===== src/rtl/fp_custom_accumulator.sv =====
// Two-stage multi-lane accumulator for the {sign, exp, fxp} format: a fixed-order
// adder tree per beat, then a running sum released as one normalized word per vector.
module fp_custom_accumulator #(
  parameter int FXP_WIDTH = 12,
  parameter int EXP_WIDTH = 5,
  parameter int FP_WIDTH  = FXP_WIDTH + EXP_WIDTH + 1,
  parameter int LANES     = 4
) (
  input  logic                      clk,
  input  logic                      rstn,
  input  logic                      in_valid,
  output logic                      in_ready,
  input  logic [LANES*FP_WIDTH-1:0] in_data,
  input  logic                      in_last,
  output logic                      out_valid,
  input  logic                      out_ready,
  output logic [FP_WIDTH-1:0]       out_data,
  output logic                      out_overflow,
  output logic                      busy
);

  localparam int SHIFT_LIM = FXP_WIDTH + 1;

  // Returns {overflow, word}; the operand with the strictly larger exponent is the anchor.
  function automatic logic [FP_WIDTH:0] fp_add(input logic [FP_WIDTH-1:0] x,
                                               input logic [FP_WIDTH-1:0] y);
    logic                        s_max, s_min, sgn, carry;
    logic [EXP_WIDTH-1:0]        e_max, e_min, shift, e_n;
    logic [FXP_WIDTH-1:0]        m_max, m_min, fx;
    logic signed [FXP_WIDTH:0]   t_max, t_min, t_sh;
    logic signed [FXP_WIDTH+1:0] sum;
    logic [FXP_WIDTH+1:0]        abs_v;
    logic [EXP_WIDTH:0]          e_w;
    logic [FP_WIDTH:0]           res;
    if (x[FXP_WIDTH +: EXP_WIDTH] > y[FXP_WIDTH +: EXP_WIDTH]) begin
      {s_max, e_max, m_max} = x;
      {s_min, e_min, m_min} = y;
    end else begin
      {s_max, e_max, m_max} = y;
      {s_min, e_min, m_min} = x;
    end
    t_max = s_max ? -$signed({1'b0, m_max}) : $signed({1'b0, m_max});
    t_min = s_min ? -$signed({1'b0, m_min}) : $signed({1'b0, m_min});
    shift = e_max - e_min;
    if (32'(shift) >= SHIFT_LIM) begin
      t_sh = t_min[FXP_WIDTH] ? {(FXP_WIDTH+1){1'b1}} : {(FXP_WIDTH+1){1'b0}};
    end else begin
      t_sh = t_min >>> shift;
    end
    sum   = {t_max[FXP_WIDTH], t_max} + {t_sh[FXP_WIDTH], t_sh};
    sgn   = sum[FXP_WIDTH+1];
    abs_v = sgn ? -sum : sum;
    // abs_v[FXP_WIDTH+1] can never be set; folding it in keeps every bit observed
    carry = abs_v[FXP_WIDTH+1] | abs_v[FXP_WIDTH];
    fx    = carry ? abs_v[FXP_WIDTH:1] : abs_v[FXP_WIDTH-1:0];
    e_w   = {1'b0, e_max} + (EXP_WIDTH+1)'(carry);
    if (e_w[EXP_WIDTH]) begin
      res = {1'b1, sgn, {EXP_WIDTH{1'b1}}, {FXP_WIDTH{1'b1}}};
    end else begin
      e_n = e_w[EXP_WIDTH-1:0];
      for (int i = 0; i < FXP_WIDTH; i++) begin
        if (!fx[FXP_WIDTH-1] && (e_n != {EXP_WIDTH{1'b0}})) begin
          fx  = fx << 1'b1;
          e_n = e_n - EXP_WIDTH'(1'b1);
        end else begin
          fx  = fx;
        end
      end
      if (fx == {FXP_WIDTH{1'b0}}) begin
        res = {(FP_WIDTH+1){1'b0}};
      end else begin
        res = {1'b0, sgn, e_n, fx};
      end
    end
    return res;
  endfunction

  // Pairwise reduction, level by level, lanes (2j, 2j+1) feeding slot j.
  function automatic logic [FP_WIDTH:0] tree_reduce(input logic [LANES*FP_WIDTH-1:0] d);
    logic [FP_WIDTH-1:0] v [LANES];
    logic [FP_WIDTH:0]   r;
    logic                ovf;
    ovf = 1'b0;
    for (int i = 0; i < LANES; i++) v[i] = d[i*FP_WIDTH +: FP_WIDTH];
    for (int w = LANES / 2; w >= 1; w = w / 2) begin
      for (int j = 0; j < w; j++) begin
        r    = fp_add(v[2*j], v[2*j+1]);
        v[j] = r[FP_WIDTH-1:0];
        ovf  = ovf | r[FP_WIDTH];
      end
    end
    return {ovf, v[0]};
  endfunction

  logic                s1_valid_r, s1_last_r, s1_ovf_r;
  logic [FP_WIDTH-1:0] s1_sum_r;
  logic [FP_WIDTH-1:0] acc_r;
  logic                first_r, sticky_r;
  logic [FP_WIDTH:0]   tree_s, acc_add_s;
  logic [FP_WIDTH-1:0] acc_next_s;
  logic                sticky_next_s, s1_stall_s, s1_take_s;

  // Combinational datapath of both stages.
  always_comb begin
    tree_s    = tree_reduce(in_data);
    acc_add_s = fp_add(acc_r, s1_sum_r);
  end

  // Handshake decisions and the next accumulator value.
  always_comb begin
    s1_stall_s = s1_valid_r && s1_last_r && out_valid && !out_ready;
    s1_take_s  = s1_valid_r && !s1_stall_s;
    in_ready   = !s1_valid_r || s1_take_s;
    if (first_r) begin
      acc_next_s = s1_sum_r;
    end else begin
      acc_next_s = acc_add_s[FP_WIDTH-1:0];
    end
    sticky_next_s = sticky_r | s1_ovf_r | (!first_r & acc_add_s[FP_WIDTH]);
  end

  // Stage 1: register the reduced beat.
  always_ff @(posedge clk or negedge rstn) begin
    if (!rstn) begin
      s1_valid_r <= 1'b0;
      s1_last_r  <= 1'b0;
      s1_ovf_r   <= 1'b0;
      s1_sum_r   <= {FP_WIDTH{1'b0}};
    end else if (in_ready) begin
      s1_valid_r <= in_valid;
      if (in_valid) begin
        s1_last_r <= in_last;
        s1_ovf_r  <= tree_s[FP_WIDTH];
        s1_sum_r  <= tree_s[FP_WIDTH-1:0];
      end
    end
  end

  // Stage 2: running accumulation and the result register.
  always_ff @(posedge clk or negedge rstn) begin
    if (!rstn) begin
      acc_r        <= {FP_WIDTH{1'b0}};
      first_r      <= 1'b1;
      sticky_r     <= 1'b0;
      out_valid    <= 1'b0;
      out_data     <= {FP_WIDTH{1'b0}};
      out_overflow <= 1'b0;
    end else begin
      if (s1_take_s && s1_last_r) begin
        out_data     <= acc_next_s;
        out_overflow <= sticky_next_s;
        out_valid    <= 1'b1;
        acc_r        <= {FP_WIDTH{1'b0}};
        first_r      <= 1'b1;
        sticky_r     <= 1'b0;
      end else begin
        if (out_ready) out_valid <= 1'b0;
        if (s1_take_s) begin
          acc_r    <= acc_next_s;
          first_r  <= 1'b0;
          sticky_r <= sticky_next_s;
        end
      end
    end
  end

  assign busy = !first_r || s1_valid_r;

endmodule

===== config.mk =====
export PLATFORM = asap7
export DESIGN_NAME = fp_custom_accumulator
export DESIGN_NICKNAME = d
export VERILOG_FILES = /design/src/rtl/fp_custom_accumulator.sv
export SDC_FILE = /design/constraint.sdc
export NUM_CORES = 1
export LEC_CHECK = 0
export BUFFER_PORTS_ARGS = -buffer_cell BUFx4_ASAP7_75t_R
export CORE_MARGIN = 1
export CORE_UTILIZATION = 50
export CORNER = WC
export CTS_CLUSTER_DIAMETER = 40
export DETAILED_ROUTE_END_ITERATION = 12
export GPL_TIMING_DRIVEN = 0
export PLACE_DENSITY_LB_ADDON = 0.2
export SYNTH_ARGS = -nofsm -noshare
export SYNTH_HDL_FRONTEND = slang
export SYNTH_SLANG_ARGS = --single-unit

===== constraint.sdc =====
# times in ps, capacitances in fF
create_clock -name clk -period 5930 [get_ports clk]
set_input_delay 889.5 -clock clk [delete_from_list [all_inputs] [get_ports clk]]
set_output_delay 889.5 -clock clk [all_outputs]
set_load 1 [all_outputs]

===== asap7_excerpts/config.mk =====
# From asap7/config.mk (excerpt)
# The design's config.mk overrides what is set with ?=.
export DONT_USE_CELLS          = *x1p*_ASAP7* *xp*_ASAP7*
export DONT_USE_CELLS          += SDF* ICG*
export IO_PLACER_H             ?= M4
export IO_PLACER_V             ?= M5
export PLACE_DENSITY ?= 0.60
export MIN_ROUTING_LAYER       ?= M2
export MIN_CLK_ROUTING_LAYER   ?= M4
export MAX_ROUTING_LAYER       ?= M7

===== asap7_excerpts/tech.lef =====
# From asap7/lef/asap7_tech_1x_201209.lef (excerpt)
LAYER M1
  TYPE ROUTING ;
  DIRECTION VERTICAL ;
  PITCH 0.036 ;
  WIDTH 0.018 ;
END M1
LAYER M2
  TYPE ROUTING ;
  DIRECTION HORIZONTAL ;
  WIDTH 0.018 ;
  PITCH 0.045 0.036 ;
END M2
LAYER M3
  TYPE ROUTING ;
  DIRECTION VERTICAL ;
  PITCH 0.036 ;
  WIDTH 0.018 ;
END M3
LAYER M4
  TYPE ROUTING ;
  DIRECTION HORIZONTAL ;
  PITCH 0.048 ;
  WIDTH 0.024 ;
END M4
LAYER M5
  TYPE ROUTING ;
  DIRECTION VERTICAL ;
  PITCH 0.048 ;
  WIDTH 0.024 ;
END M5
LAYER M6
  TYPE ROUTING ;
  DIRECTION HORIZONTAL ;
  PITCH 0.064 ;
  WIDTH 0.032 ;
END M6
LAYER M7
  TYPE ROUTING ;
  DIRECTION VERTICAL ;
  PITCH 0.064 ;
  WIDTH 0.032 ;
  TYPE ROUTING ;
  DIRECTION VERTICAL ;
END M7
# From asap7/lef/asap7sc7p5t_28_R_1x_220121a.lef (excerpt)
SITE asap7sc7p5t
  CLASS CORE ;
  SIZE 0.054 BY 0.270 ;
END asap7sc7p5t

===== asap7_excerpts/setRC.tcl =====
# From asap7/setRC.tcl (excerpt)
# Resistance in kohm and capacitance in fF, per um of wire. Final timing uses extracted values instead.
set_layer_rc -layer M2 -resistance 4.62311E-02 -capacitance 1.84542E-01
set_layer_rc -layer M3 -resistance 3.63251E-02 -capacitance 1.53955E-01
set_layer_rc -layer M4 -resistance 2.03083E-02 -capacitance 1.89434E-01
set_layer_rc -layer M5 -resistance 1.93005E-02 -capacitance 1.71593E-01
set_layer_rc -layer M6 -resistance 1.18619E-02 -capacitance 1.76146E-01
set_layer_rc -layer M7 -resistance 1.25311E-02 -capacitance 1.47030E-01
set_wire_rc -signal -resistance 3.23151E-02 -capacitance 1.73323E-01
set_wire_rc -clock -resistance 5.13971E-02 -capacitance 1.44549E-01

===== asap7_excerpts/cells.lib =====
/* An excerpt, not the whole library; the values are those that the flow read. Cells: for some kinds
   of gate, the type with the most instances after synthesis of run 1. It also covers part of the
   worst setup path after layout of run 1. Some of that path's arcs have their delay table, with
   only the index points near the path's slews and loads. Where several tables fit an arc's edges,
   the slowest sets its delay; tables that set no delay on this path are left out. Further tables
   are examples, with their first few index points only. Units and nominal conditions, the same in
   each file, are given once. Other cells, attributes and tables are omitted. */
/* asap7/lib/NLDM/asap7sc7p5t_AO_RVT_SS_nldm_211120.lib.gz */
library (asap7sc7p5t_AO_RVT_SS_nldm_211120) {
  delay_model : table_lookup;
  capacitive_load_unit (1,ff);
  leakage_power_unit : "1pW";
  time_unit : "1ps";
  voltage_unit : "1V";
  input_threshold_pct_fall : 50;
  input_threshold_pct_rise : 50;
  nom_temperature : 100;
  nom_voltage : 0.63;
  output_threshold_pct_fall : 50;
  output_threshold_pct_rise : 50;
  slew_lower_threshold_pct_fall : 10;
  slew_lower_threshold_pct_rise : 10;
  slew_upper_threshold_pct_fall : 90;
  slew_upper_threshold_pct_rise : 90;
  operating_conditions (PVT_0P63V_100C) {
    process : 1;
    temperature : 100;
    voltage : 0.63;
  }
  lu_table_template (delay_template_7x7_x1) {
    variable_1 : input_net_transition;
    variable_2 : total_output_net_capacitance;
  }
  power_lut_template (power_template_7x7_x1) {
    variable_1 : input_transition_time;
    variable_2 : total_output_net_capacitance;
  }
  cell (AO21x1_ASAP7_75t_R) {
    area : 0.08748;
    leakage_power () {
      value : 1595.57;
    }
    pin (Y) {
      direction : output;
      function : "(A1 * A2) + (B)";
      internal_power () {
        related_pin : "B";
        when : "(!A1 * !A2)";
        rise_power (power_template_7x7_x1) {
          index_1 ("5, 10, 20");
          index_2 ("0.72, 1.44, 2.88");
          values ( \
            "0.0825674, 0.085276, 0.087346", \
            "0.0801757, 0.0829891, 0.0852547", \
            "0.0757783, 0.0782676, 0.0810863" \
          );
        }
      }
    }
    pin (A1) {
      direction : input;
      capacitance : 0.514506;
    }
    pin (A2) {
      direction : input;
      capacitance : 0.528252;
    }
    pin (B) {
      direction : input;
      capacitance : 0.529141;
    }
  }
  cell (AO22x1_ASAP7_75t_R) {
    area : 0.13122;
    pin (Y) {
      direction : output;
      function : "(A1 * A2) + (B1 * B2)";
      timing () {
        related_pin : "B2";
        timing_sense : positive_unate;
        timing_type : combinational;
        when : "(!A1 * A2 * B1)";
        cell_fall (delay_template_7x7_x1) {
          index_1 ("10, 20, 40");
          index_2 ("0.72, 1.44, 2.88");
          values ( \
            "37.6888, 42.7444, 51.16", \
            "40.3512, 45.3815, 53.7974", \
            "46.5119, 51.3908, 59.9679" \
          );
        }
      }
    }
    pin (A1) {
      direction : input;
      capacitance : 0.347415;
    }
    pin (A2) {
      direction : input;
      capacitance : 0.380679;
    }
    pin (B1) {
      direction : input;
      capacitance : 0.36981;
    }
    pin (B2) {
      direction : input;
      capacitance : 0.395381;
    }
  }
}
/* asap7/lib/NLDM/asap7sc7p5t_INVBUF_RVT_SS_nldm_220122.lib.gz */
library (asap7sc7p5t_INVBUF_RVT_SS_nldm_211120) {
  lu_table_template (delay_template_7x7_x1) {
    variable_1 : input_net_transition;
    variable_2 : total_output_net_capacitance;
  }
  cell (BUFx4f_ASAP7_75t_R) {
    area : 0.11664;
    pin (Y) {
      direction : output;
      function : "A";
      timing () {
        related_pin : "A";
        timing_sense : positive_unate;
        timing_type : combinational;
        cell_fall (delay_template_7x7_x1) {
          index_1 ("5, 10, 20");
          index_2 ("5.76, 11.52");
          values ( \
            "30.6915, 38.5073", \
            "32.3854, 40.1994", \
            "36.0107, 43.8242" \
          );
        }
      }
    }
    pin (A) {
      direction : input;
      capacitance : 0.948612;
    }
  }
}
/* asap7/lib/NLDM/asap7sc7p5t_OA_RVT_SS_nldm_211120.lib.gz */
library (asap7sc7p5t_OA_RVT_SS_nldm_211120) {
  lu_table_template (delay_template_7x7_x1) {
    variable_1 : input_net_transition;
    variable_2 : total_output_net_capacitance;
  }
  cell (OA211x2_ASAP7_75t_R) {
    area : 0.11664;
    pin (Y) {
      direction : output;
      function : "(A1 * B * C) + (A2 * B * C)";
      timing () {
        related_pin : "A1";
        timing_sense : positive_unate;
        timing_type : combinational;
        cell_fall (delay_template_7x7_x1) {
          index_1 ("5, 10, 20");
          index_2 ("1.44, 2.88");
          values ( \
            "48.7493, 54.8439", \
            "49.9649, 56.0692", \
            "52.2261, 58.3237" \
          );
        }
      }
      timing () {
        related_pin : "C";
        timing_sense : positive_unate;
        timing_type : combinational;
        when : "(A1 * A2 * B)";
        cell_fall (delay_template_7x7_x1) {
          index_1 ("10, 20");
          index_2 ("1.44, 2.88");
          values ( \
            "56.8892, 63.1709", \
            "60.2558, 66.5479" \
          );
        }
      }
    }
    pin (A1) {
      direction : input;
      capacitance : 0.452518;
    }
    pin (A2) {
      direction : input;
      capacitance : 0.481403;
    }
    pin (B) {
      direction : input;
      capacitance : 0.364942;
    }
    pin (C) {
      direction : input;
      capacitance : 0.375156;
    }
  }
  cell (OA21x2_ASAP7_75t_R) {
    area : 0.10206;
    leakage_power () {
      value : 2495.68;
    }
    pin (Y) {
      direction : output;
      function : "(A1 * B) + (A2 * B)";
    }
    pin (A1) {
      direction : input;
      capacitance : 0.513005;
    }
    pin (A2) {
      direction : input;
      capacitance : 0.542924;
    }
    pin (B) {
      direction : input;
      capacitance : 0.531608;
    }
  }
  cell (OA33x2_ASAP7_75t_R) {
    area : 0.1458;
    pin (Y) {
      direction : output;
      function : "(A1 * B1) + (A1 * B2) + (A1 * B3) + (A2 * B1) + (A2 * B2) + (A2 * B3) + (A3 * B1) + (A3 * B2) + (A3 * B3)";
      timing () {
        related_pin : "A2";
        timing_sense : positive_unate;
        timing_type : combinational;
        when : "(!A1 * !A3 * B1 * !B2 * !B3)";
        cell_fall (delay_template_7x7_x1) {
          index_1 ("10, 20, 40");
          index_2 ("1.44, 2.88");
          values ( \
            "62.4314, 69.7192", \
            "64.7147, 71.9913", \
            "69.232, 76.51" \
          );
        }
      }
    }
    pin (A1) {
      direction : input;
      capacitance : 0.47547;
    }
    pin (A2) {
      direction : input;
      capacitance : 0.447283;
    }
    pin (A3) {
      direction : input;
      capacitance : 0.509;
    }
    pin (B1) {
      direction : input;
      capacitance : 0.507334;
    }
    pin (B2) {
      direction : input;
      capacitance : 0.487607;
    }
    pin (B3) {
      direction : input;
      capacitance : 0.543279;
    }
  }
}
/* asap7/lib/NLDM/asap7sc7p5t_SIMPLE_RVT_SS_nldm_211120.lib.gz */
library (asap7sc7p5t_SIMPLE_RVT_SS_nldm_211120) {
  lu_table_template (delay_template_7x7_x1) {
    variable_1 : input_net_transition;
    variable_2 : total_output_net_capacitance;
  }
  power_lut_template (power_template_7x7_x1) {
    variable_1 : input_transition_time;
    variable_2 : total_output_net_capacitance;
  }
  cell (AND2x2_ASAP7_75t_R) {
    area : 0.08748;
    leakage_power () {
      value : 2258.46;
    }
    pin (Y) {
      direction : output;
      function : "(A * B)";
      internal_power () {
        related_pin : "B";
        rise_power (power_template_7x7_x1) {
          index_1 ("5, 10, 20");
          index_2 ("1.44, 2.88");
          values ( \
            "0.138848, 0.144898", \
            "0.13715, 0.142799", \
            "0.133599, 0.138831" \
          );
        }
      }
    }
    pin (A) {
      direction : input;
      capacitance : 0.447496;
    }
    pin (B) {
      direction : input;
      capacitance : 0.490388;
    }
  }
  cell (NAND2x1_ASAP7_75t_R) {
    area : 0.08748;
    leakage_power () {
      value : 1019.9;
    }
    pin (Y) {
      direction : output;
      function : "(!A) + (!B)";
    }
    pin (A) {
      direction : input;
      capacitance : 0.924899;
    }
    pin (B) {
      direction : input;
      capacitance : 0.924444;
    }
  }
  cell (OR3x1_ASAP7_75t_R) {
    area : 0.08748;
    pin (Y) {
      direction : output;
      function : "(A) + (B) + (C)";
      timing () {
        related_pin : "A";
        timing_sense : positive_unate;
        timing_type : combinational;
        cell_fall (delay_template_7x7_x1) {
          index_1 ("10, 20");
          index_2 ("2.88, 5.76");
          values ( \
            "55.5728, 71.062", \
            "57.772, 73.2835" \
          );
        }
      }
    }
    pin (A) {
      direction : input;
      capacitance : 0.549179;
    }
    pin (B) {
      direction : input;
      capacitance : 0.510903;
    }
    pin (C) {
      direction : input;
      capacitance : 0.511424;
    }
  }
  cell (XOR2x2_ASAP7_75t_R) {
    area : 0.16038;
    pin (Y) {
      direction : output;
      function : "(A * !B) + (!A * B)";
      timing () {
        related_pin : "B";
        timing_sense : positive_unate;
        timing_type : combinational;
        when : "!A";
        cell_fall (delay_template_7x7_x1) {
          index_1 ("20, 40, 80");
          index_2 ("1.44, 2.88");
          values ( \
            "43.7918, 49.3594", \
            "48.8182, 54.4002", \
            "57.4808, 63.1645" \
          );
        }
      }
    }
    pin (A) {
      direction : input;
      capacitance : 0.847255;
    }
    pin (B) {
      direction : input;
      capacitance : 0.901156;
    }
  }
}

; ---- Cells and area after synthesis of run 1, for the excerpt's cell types
[synth_cell_usage]
columns = lib_cell, count, total_area_um2
row1 = AO21x1, 456, 39.891
row2 = AND2x2, 360, 31.493
row3 = NAND2x1, 338, 29.568
row4 = OA21x2, 307, 31.332
row5 = OA211x2, 210, 24.494
row6 = OR3x1, 181, 15.834
row7 = XOR2x2, 82, 13.151
row8 = AO22x1, 31, 4.068
row9 = OA33x2, 19, 2.770
row10 = BUFx4f, 5, 0.583
row11 = types not in the excerpt (53), 2415, 297.796
row12 = all cells, 4404, 490.982

; ---- Worst setup path after layout of run 1, arc by arc
; Extracted parasitics: loads include the wires, and delays are computed at the effective capacitance, not at the whole load.
[layout_launch]
path_type = input -> register
input_arrival_ps = 889.5
[layout_arcs]
columns = lib_cell, arc, edge_in_out, wire_delay_in_ps, input_slew_ps, output_load_fF, arc_delay_ps, t_out_ps
row1 = BUFx4, A->Y, fall->fall, 0.0, 0.1, 2.00, 36.5, 926.0
row2 = BUFx4f, A->Y, fall->fall, 0.2, 18.1, 8.38, 38.0, 964.2
row3 = XOR2x2, B->Y, fall->fall, 2.0, 30.6, 1.25, 45.7, 1011.8
row4 = OR3x1, A->Y, fall->fall, 0.1, 17.5, 3.00, 57.6, 1069.5
row5 = OA33x2, B1->Y, fall->fall, 0.6, 42.3, 0.62, 60.7, 1130.7
row6 = OA21x2, B->Y, fall->fall, 0.0, 22.5, 3.75, 37.7, 1168.5
row7 = AO22x1, B2->Y, fall->fall, 0.9, 30.5, 1.16, 46.5, 1215.9
row8 = BUFx6f, A->Y, fall->fall, 0.1, 22.3, 6.68, 33.6, 1249.5
row9 = OR4x1, B->Y, fall->fall, 1.0, 19.4, 1.82, 65.0, 1315.6
row10 = AO32x1, B2->Y, fall->fall, 0.2, 34.5, 1.73, 58.8, 1374.5
row11 = OR2x2, A->Y, fall->fall, 0.3, 28.9, 1.86, 43.0, 1417.8
row12 = OA33x2, A2->Y, fall->fall, 0.1, 19.8, 2.19, 68.4, 1486.3
row13 = [81 not listed], n/a, n/a, n/a, n/a, n/a, n/a, n/a
row14 = OA21x2, A2->Y, fall->fall, 0.1, 37.4, 2.62, 49.9, 5326.2
row15 = OA21x2, A2->Y, fall->fall, 0.1, 24.1, 2.47, 45.2, 5371.5
row16 = OR3x1, C->Y, fall->fall, 0.3, 23.3, 1.44, 52.3, 5424.1
row17 = AO221x1, B1->Y, fall->fall, 0.1, 26.1, 1.19, 50.0, 5474.2
row18 = BUFx6f, A->Y, fall->fall, 0.1, 24.4, 5.08, 32.6, 5507.0
row19 = OA211x2, A1->Y, fall->fall, 0.6, 16.7, 0.41, 47.1, 5554.7
row20 = OA211x2, C->Y, fall->fall, 0.0, 19.1, 2.28, 63.6, 5618.3
row21 = XNOR2x1, B->Y, fall->fall, 0.1, 28.7, 5.83, 57.3, 5675.7
row22 = OR4x1, A->Y, fall->fall, 0.5, 65.7, 0.50, 61.7, 5737.9
row23 = AO32x1, B2->Y, fall->fall, 0.0, 20.5, 1.83, 54.9, 5792.8
row24 = XNOR2x2, A->Y, fall->rise, 0.2, 30.9, 1.14, 48.7, 5841.7
row25 = AO221x1, B2->Y, rise->rise, 0.2, 17.5, 0.59, 35.4, 5877.3
[layout_path_end]
arrival_time_ps = 5877.3
required_time_ps = 5974.6
slack_ps = 97.3

==> results of run 1 <==
==> layout by cell type (no fill, tap or decap), types with 48 or more instances in the layout <==
cell,n
AND2x2_ASAP7_75t_R,357
AND3x1_ASAP7_75t_R,233
AND4x1_ASAP7_75t_R,87
AO211x2_ASAP7_75t_R,55
AO21x1_ASAP7_75t_R,436
AO221x1_ASAP7_75t_R,48
AO31x2_ASAP7_75t_R,53
AOI211x1_ASAP7_75t_R,72
AOI21x1_ASAP7_75t_R,174
BUFx2_ASAP7_75t_R,347
BUFx3_ASAP7_75t_R,79
BUFx4_ASAP7_75t_R,90
DFFASRHQNx1_ASAP7_75t_R,61
INVx1_ASAP7_75t_R,191
NAND2x1_ASAP7_75t_R,326
NOR2x1_ASAP7_75t_R,197
OA211x2_ASAP7_75t_R,210
OA21x2_ASAP7_75t_R,307
OAI21x1_ASAP7_75t_R,128
OR2x2_ASAP7_75t_R,147
OR3x1_ASAP7_75t_R,176
OR4x1_ASAP7_75t_R,97
TIEHIx1_ASAP7_75t_R,61
XNOR2x2_ASAP7_75t_R,180
XOR2x2_ASAP7_75t_R,82
==> layer usage <==
layer | routed length [um] | vias to the layer above
M2 | 4850 | 24273
M3 | 6090 | 2709
M4 | 1210 | 189
M5 | 147 | 6
M6 | 0 | 4
M7 | 4 | -
M1 | - | 17192
==> flip-flops by register name, indices dropped and copies added (netlist names) <==
| signal | flops |
|---|---|
| s1_last_r | 1 |
| sticky_r | 1 |
| s1_sum_r | 18 |
| out_data | 18 |
| s1_valid_r | 1 |
| s1_ovf_r | 1 |
| first_r | 1 |
| out_overflow | 1 |
| acc_r | 18 |
| out_valid | 1 |
==> final cells by class <==
cell class	count	area, um^2	area share (%)
sequential	61	23.1	4.31
timing repair buffer	328	27.4	5.11
multi-input combinational	3901	442	82.4
inverter	194	8.53	1.59
buffer	246	22.0	4.11
tie	61	2.67	0.498
clock buffer	10	1.78	0.332
tap	288	8.40	1.57
clock inverter	6	0.554	0.103
==> how the worst min path moves through the flow <==
| stage | startpoint | endpoint | slack (ps) | cells past startpoint |
|---|---|---|---|---|
| after CTS | out_overflow | out_overflow | 85 | 1 |
| after global placement | sticky_r | sticky_r | 83 | 1 |
| after detailed placement | out_overflow | out_overflow | 86 | 1 |
| after global routing | out_overflow | out_overflow | 87 | 1 |
| final | out_overflow | out_overflow | 85 | 1 |
| after floorplan | sticky_r | sticky_r | 81 | 1 |
==> logic make-up (layout without fill, tap and decap cells) <==
group,Yosys count,after routing,synth area share [%]
compound gates,1773,1774,44.5
xor+xnor,279,279,9.16
fa+ha+maj,47,47,1.46
buf+inv,442,784,5.90
flops,61,61,4.71
other cells,1,61,0.00891
simple gates,1801,1801,34.3
==> through the flow <==
step | cells | util [%] | worst slack (ps) | hold WS (ps)
global placement | 4841 | 52.6 | -413 | 82.8
floorplan | 4464 | - | 37.2 | 80.7
finish | 5095 | 55.2 | 97.3 | 85.5
global route | 5095 | 55.2 | -10.6 | 87.1
detailed placement | 4841 | 52.6 | -420 | 85.5
CTS | 4947 | 53.8 | 0.144 | 85.4
==> worst reg2reg max path: cells and delay by family (launching register included) <==
family | cells | stage delay (ps)
AND/OR/NAND/NOR | 34 | 1572
AO/OA/AOI/OAI | 24 | 1017
adder cells (fa/ha/maj) | 16 | 904
buffers and inverters | 16 | 750
XOR/XNOR | 8 | 435
flip-flops | 1 | 85
==> timing repair <==
item / in CTS / in global routing
endpoints found under the hold margin: 0 / 0
cloned: 1 / 4
endpoints found under the setup margin: 10 / 8
gates resized for setup: 54 / 93
setup buffers: 89 / 146
pin swaps: 68 / 141
==> metrics, run 1 <==
growth of design area from synthesis to finish=9.23%; CTS Buf Count=9; average wire per cell in the routed design=2.41 um; kind of cell with the highest combined delay on the critical path=compound AO/OA/AOI/OAI gates; number of fillers in the final layout=5633; distinct cell type count after synthesis=63; result of the run=finished, final reports clean; setup violation total in the final timing report=0; Die H=33.3 um; post-cts hold buffer count=0; Skew-Pair Late Insertion Delay=76 ps; count of buffer and inverter cells on the critical path=17; portion of the post-synthesis area used by sequential elements=4.71%; total of warnings raised by yosys=1; CTS tree=built; share of the synthesized area in the top cell type=8.12%; most used routing layer=M2; number of inserted diodes=0; count of cells along the worst register-to-register path=98; half-perimeter wire length of the detailed placement result=10000 um; ys async rst share=100%; Primary FF master, synth=DFFASRHQNx1_ASAP7_75t_R; initial drt markers=1109; arrival time worst endpoint=5877 ps; Critical Path Max Stage Delay=83 ps; final clock skew=4.91 ps; class of the tightest hold or removal check=reg2reg; fin crit share=98.4%; post-layout min period=5833 ps; Final Hold Viols=0; Worst Path Max Fanout=10; final non-filler cell area=536 um^2; x dimension of the die=33.3 um; capturing instance or port of the critical path=s1_sum_r[15]; Remaining Overflow, GRT=0; Synth Area per Inst=0.111 um^2; post-route antenna net violation count=0; cell with the largest stage delay on the worst path=OR5x1_ASAP7_75t_R; number of core rows=115; Critical Path Source Type=input pin; first-pass GRT wire length=18900 um; ratio of routed vias to standard cells=8.71; H-tree depth=3; terminus of the critical flop-to-flop path=acc_r[14]; drt first pass iters=6; share of final-layout standard cells stronger than drive strength 1=46.1%; flops & latches, synth=61; required time at the endpoint of the critical path=5975 ps; I/O Pins=99; synthesized cell area=491 um^2; Core Region=971 um^2; global-route usage over all layers=12.5%; cell with the most instances after synthesis=AO21x1_ASAP7_75t_R; M2 usage=32.0%; first element of the critical path=in_data[30]; ranking of synthesized cells by instance count=AO21x1_ASAP7_75t_R (456), AND2x2_ASAP7_75t_R (360), NAND2x1_ASAP7_75t_R (338), OA21x2_ASAP7_75t_R (307), AND3x1_ASAP7_75t_R (239); gate count of the mapped netlist=4404; final max-slew violation count=0; residual DRC count=0; most frequent cell on the critical path=OA21x2_ASAP7_75t_R; path type of the worst setup path=in2reg; floorplan die area=1110 um^2; largest area contributor in the netlist=AO21x1_ASAP7_75t_R; DR vias=44373; vias in the first global route=37642; total number of clock tree sinks=61; total number of cells along the worst setup path=105; slack of the worst reg-to-reg path=1139 ps; total wire length after detailed routing=12300 um; Slew Limit Headroom=20.7%; cell area after placement=511 um^2; cell at the root of the clock tree=BUFx8_ASAP7_75t_R; Longest Clk Path Bufs=2; launch instance of the worst register-to-register path=s1_sum_r[12]; Initial Util=50.6%; final weighted congestion in routability-driven placement=0.619; kind of end point of the critical path=flop; pin count of the biggest net entering global routing=62; largest cells by area after synthesis=AO21x1_ASAP7_75t_R (8.1%), AND2x2_ASAP7_75t_R (6.4%), OA21x2_ASAP7_75t_R (6.4%), NAND2x1_ASAP7_75t_R (6.0%), XNOR2x2_ASAP7_75t_R (5.9%); maximum clock rate=0.171 GHz; grt M4 use=1.53%; post-layout net count=4893; CTS clock-pin slew for the worst setup and hold paths=24 ps; Port Buf Inserts=89; max-cap violation count=0; M3 demand-to-capacity share in global routing=25.7%; actual transition at the worst max-transition pin=254 ps; total negative slack=0 ps
Power of run 1 is left out: the tool's default activity adds up to more than one toggle a clock period on the data nets, which glitch-free logic cannot reach.
==> inputs of run 2 (changes only) <==
ABC_CLOCK_PERIOD_IN_PS = 5930   (was default)
CORE_UTILIZATION = 59   (was 50)
SLEW_MARGIN = 20   (was default)
==> run 2 against run 1 <==
Clock skew decreased by 0.82 ps. Clock-buffer cell count increased by 2. Global-route usage increased by 1.7 points. Die area decreased by 14%. Final cell count decreased by 0.55%. Register-to-register slack improved by 81 ps. Worst hold slack got worse by 1.7 ps. Non-clock buffer count decreased by 6. Fmax about the same. Routed wire length decreased by 2.4%. Flip-flop and latch count unchanged. Design area about the same.
==> metrics, run 2 (synthesis results as in run 1) <==
result of the run=finished, final reports clean; fin crit share=98.4%; cell at the root of the clock tree=BUFx8_ASAP7_75t_R; Final Hold Viols=0; setup slack after layout=96.4 ps; DR vias=44836; final design utilization=65.0%; final non-filler cell area=536 um^2; global-route usage over all layers=14.2%; initial drt markers=1257; total wire length after detailed routing=12000 um; share of final-layout standard cells stronger than drive strength 1=45.8%; Slew Limit Headroom=39.0%; number of cells after detailed placement=4819; Critical Path Max Stage Delay=84 ps; actual transition at the worst max-transition pin=195 ps; count of non-filler cells in the finished layout=5067; arrival time worst endpoint=5877 ps; cell area after placement=510 um^2; Port Buf Inserts=89; commonest non-fill, non-tap cell in the layout=AO21x1_ASAP7_75t_R; M3 WL=5920 um; CTS clock-pin slew for the worst setup and hold paths=21 ps; Core Region=824 um^2; CTS tree=built; post-layout net count=4888; maximum clock rate=0.171 GHz; number of core rows=106; Remaining Overflow, GRT=0; Initial Util=59.6%; floorplan die area=952 um^2; pin count of the biggest net entering global routing=62; ratio of routed vias to standard cells=8.85; Setup WS pre-CTS=-411 ps; kind of end point of the critical path=flop; residual DRC count=0; CTS Buf Count=9; class of the tightest hold or removal check=reg2reg; average wire per cell in the routed design=2.37 um; most frequent cell on the critical path=BUFx6f_ASAP7_75t_R; growth of design area from synthesis to finish=9.12%; final weighted congestion in routability-driven placement=0.641; detailed-routing wirelength on M2=4480 um; half-perimeter wire length of the detailed placement result=9650 um; x dimension of the die=30.8 um; cell with the largest stage delay on the worst path=OR4x2_ASAP7_75t_R; drt first pass iters=6; post-cts hold buffer count=0; number of fillers in the final layout=4763; vias in the first global route=37481; post-layout min period=5834 ps; Longest Clk Path Bufs=2; post-route antenna net violation count=0; Top Registers=acc_r (18), out_data (18), s1_sum_r (18); Die H=30.8 um; Worst Path Max Fanout=10; setup violation total in the final timing report=0; first-pass GRT wire length=18600 um; final max-slew violation count=0; final clock skew=4.09 ps; Critical Path Source Type=input pin; required time at the endpoint of the critical path=5974 ps; path type of the worst setup path=in2reg; max-cap violation count=0; number of inserted diodes=0; Routed M4 length=1450 um; Skew-Pair Late Insertion Delay=77 ps; I/O Pins=99; H-tree depth=3; total number of clock tree sinks=61; most frequent cells in the layout=AO21x1_ASAP7_75t_R (439), AND2x2_ASAP7_75t_R (357), BUFx2_ASAP7_75t_R (338)
run 2: cell types whose count changed in the layout (fill, tap and decap cells not counted), sizes merged:
cell	change
XNOR2	+1
AOI22	-1
BUF	-4
NAND2	+1
INV	-3
run 2: worst max-delay path: cells and delay by family:
family,cells,cell delay (ps)
buffers and inverters,18,621
adders and majority gates,5,197
AOI/OAI and AO/OA,44,2149
and+or+nand+nor,30,1504
xor gates and xnor gates,9,489
run 2: final cells by class:
class	instances	area [um^2]	share of cell area, %
multi-input combinational	3902	442	82.4
sequential	61	23.1	4.32
clock inverter	3	0.248	0.0463
inverter	194	8.53	1.59
tap	266	7.76	1.45
tie	61	2.67	0.498
clock buffer	12	2.00	0.373
timing repair buffer	326	28.3	5.28
buffer	242	21.5	4.02
run 2: stage by stage:
stage          TNS (ps)  hold WS [ps]
2_1_floorplan         0          80.7
3_3_place_gp      -3123          82.8
5_1_grt           -66.5          86.9
3_5_place_dp      -3287          84.5
6_report              0          83.7
4_1_cts               0          84.3
run 2: path summary, 6_finish.rpt:
path | from | to | slack, ps | depth (start not counted)
min in group asynchronous | rstn | out_data[15] | 816 | 1
hold reg to reg | sticky_r | sticky_r | 84 | 1
hold / removal | sticky_r | sticky_r | 84 | 1
setup / recovery | in_data[12] | s1_sum_r[14] | 96 | 106
max in group asynchronous | rstn | first_r | 4969 | 3
setup reg to reg | s1_sum_r[12] | out_data[16] | 1220 | 99
run 2: layer usage:
layer  track usage, %  vias to the layer above
M7                  0                        -
M6                  0                        0
M5               1.43                        2
M4               2.07                      172
M3               28.9                     3086
M2               36.1                    24398
M1                  -                    17178
run 2: timing repair:
| action | in CTS | in global routing |
|---|---|---|
| resized for setup | 55 | 81 |
| cloned | 2 | 3 |
| pin swaps | 69 | 133 |
| setup buffers | 102 | 127 |
| endpoints found under the setup margin | 9 | 8 |
Power of run 2 is left out for the same reason.
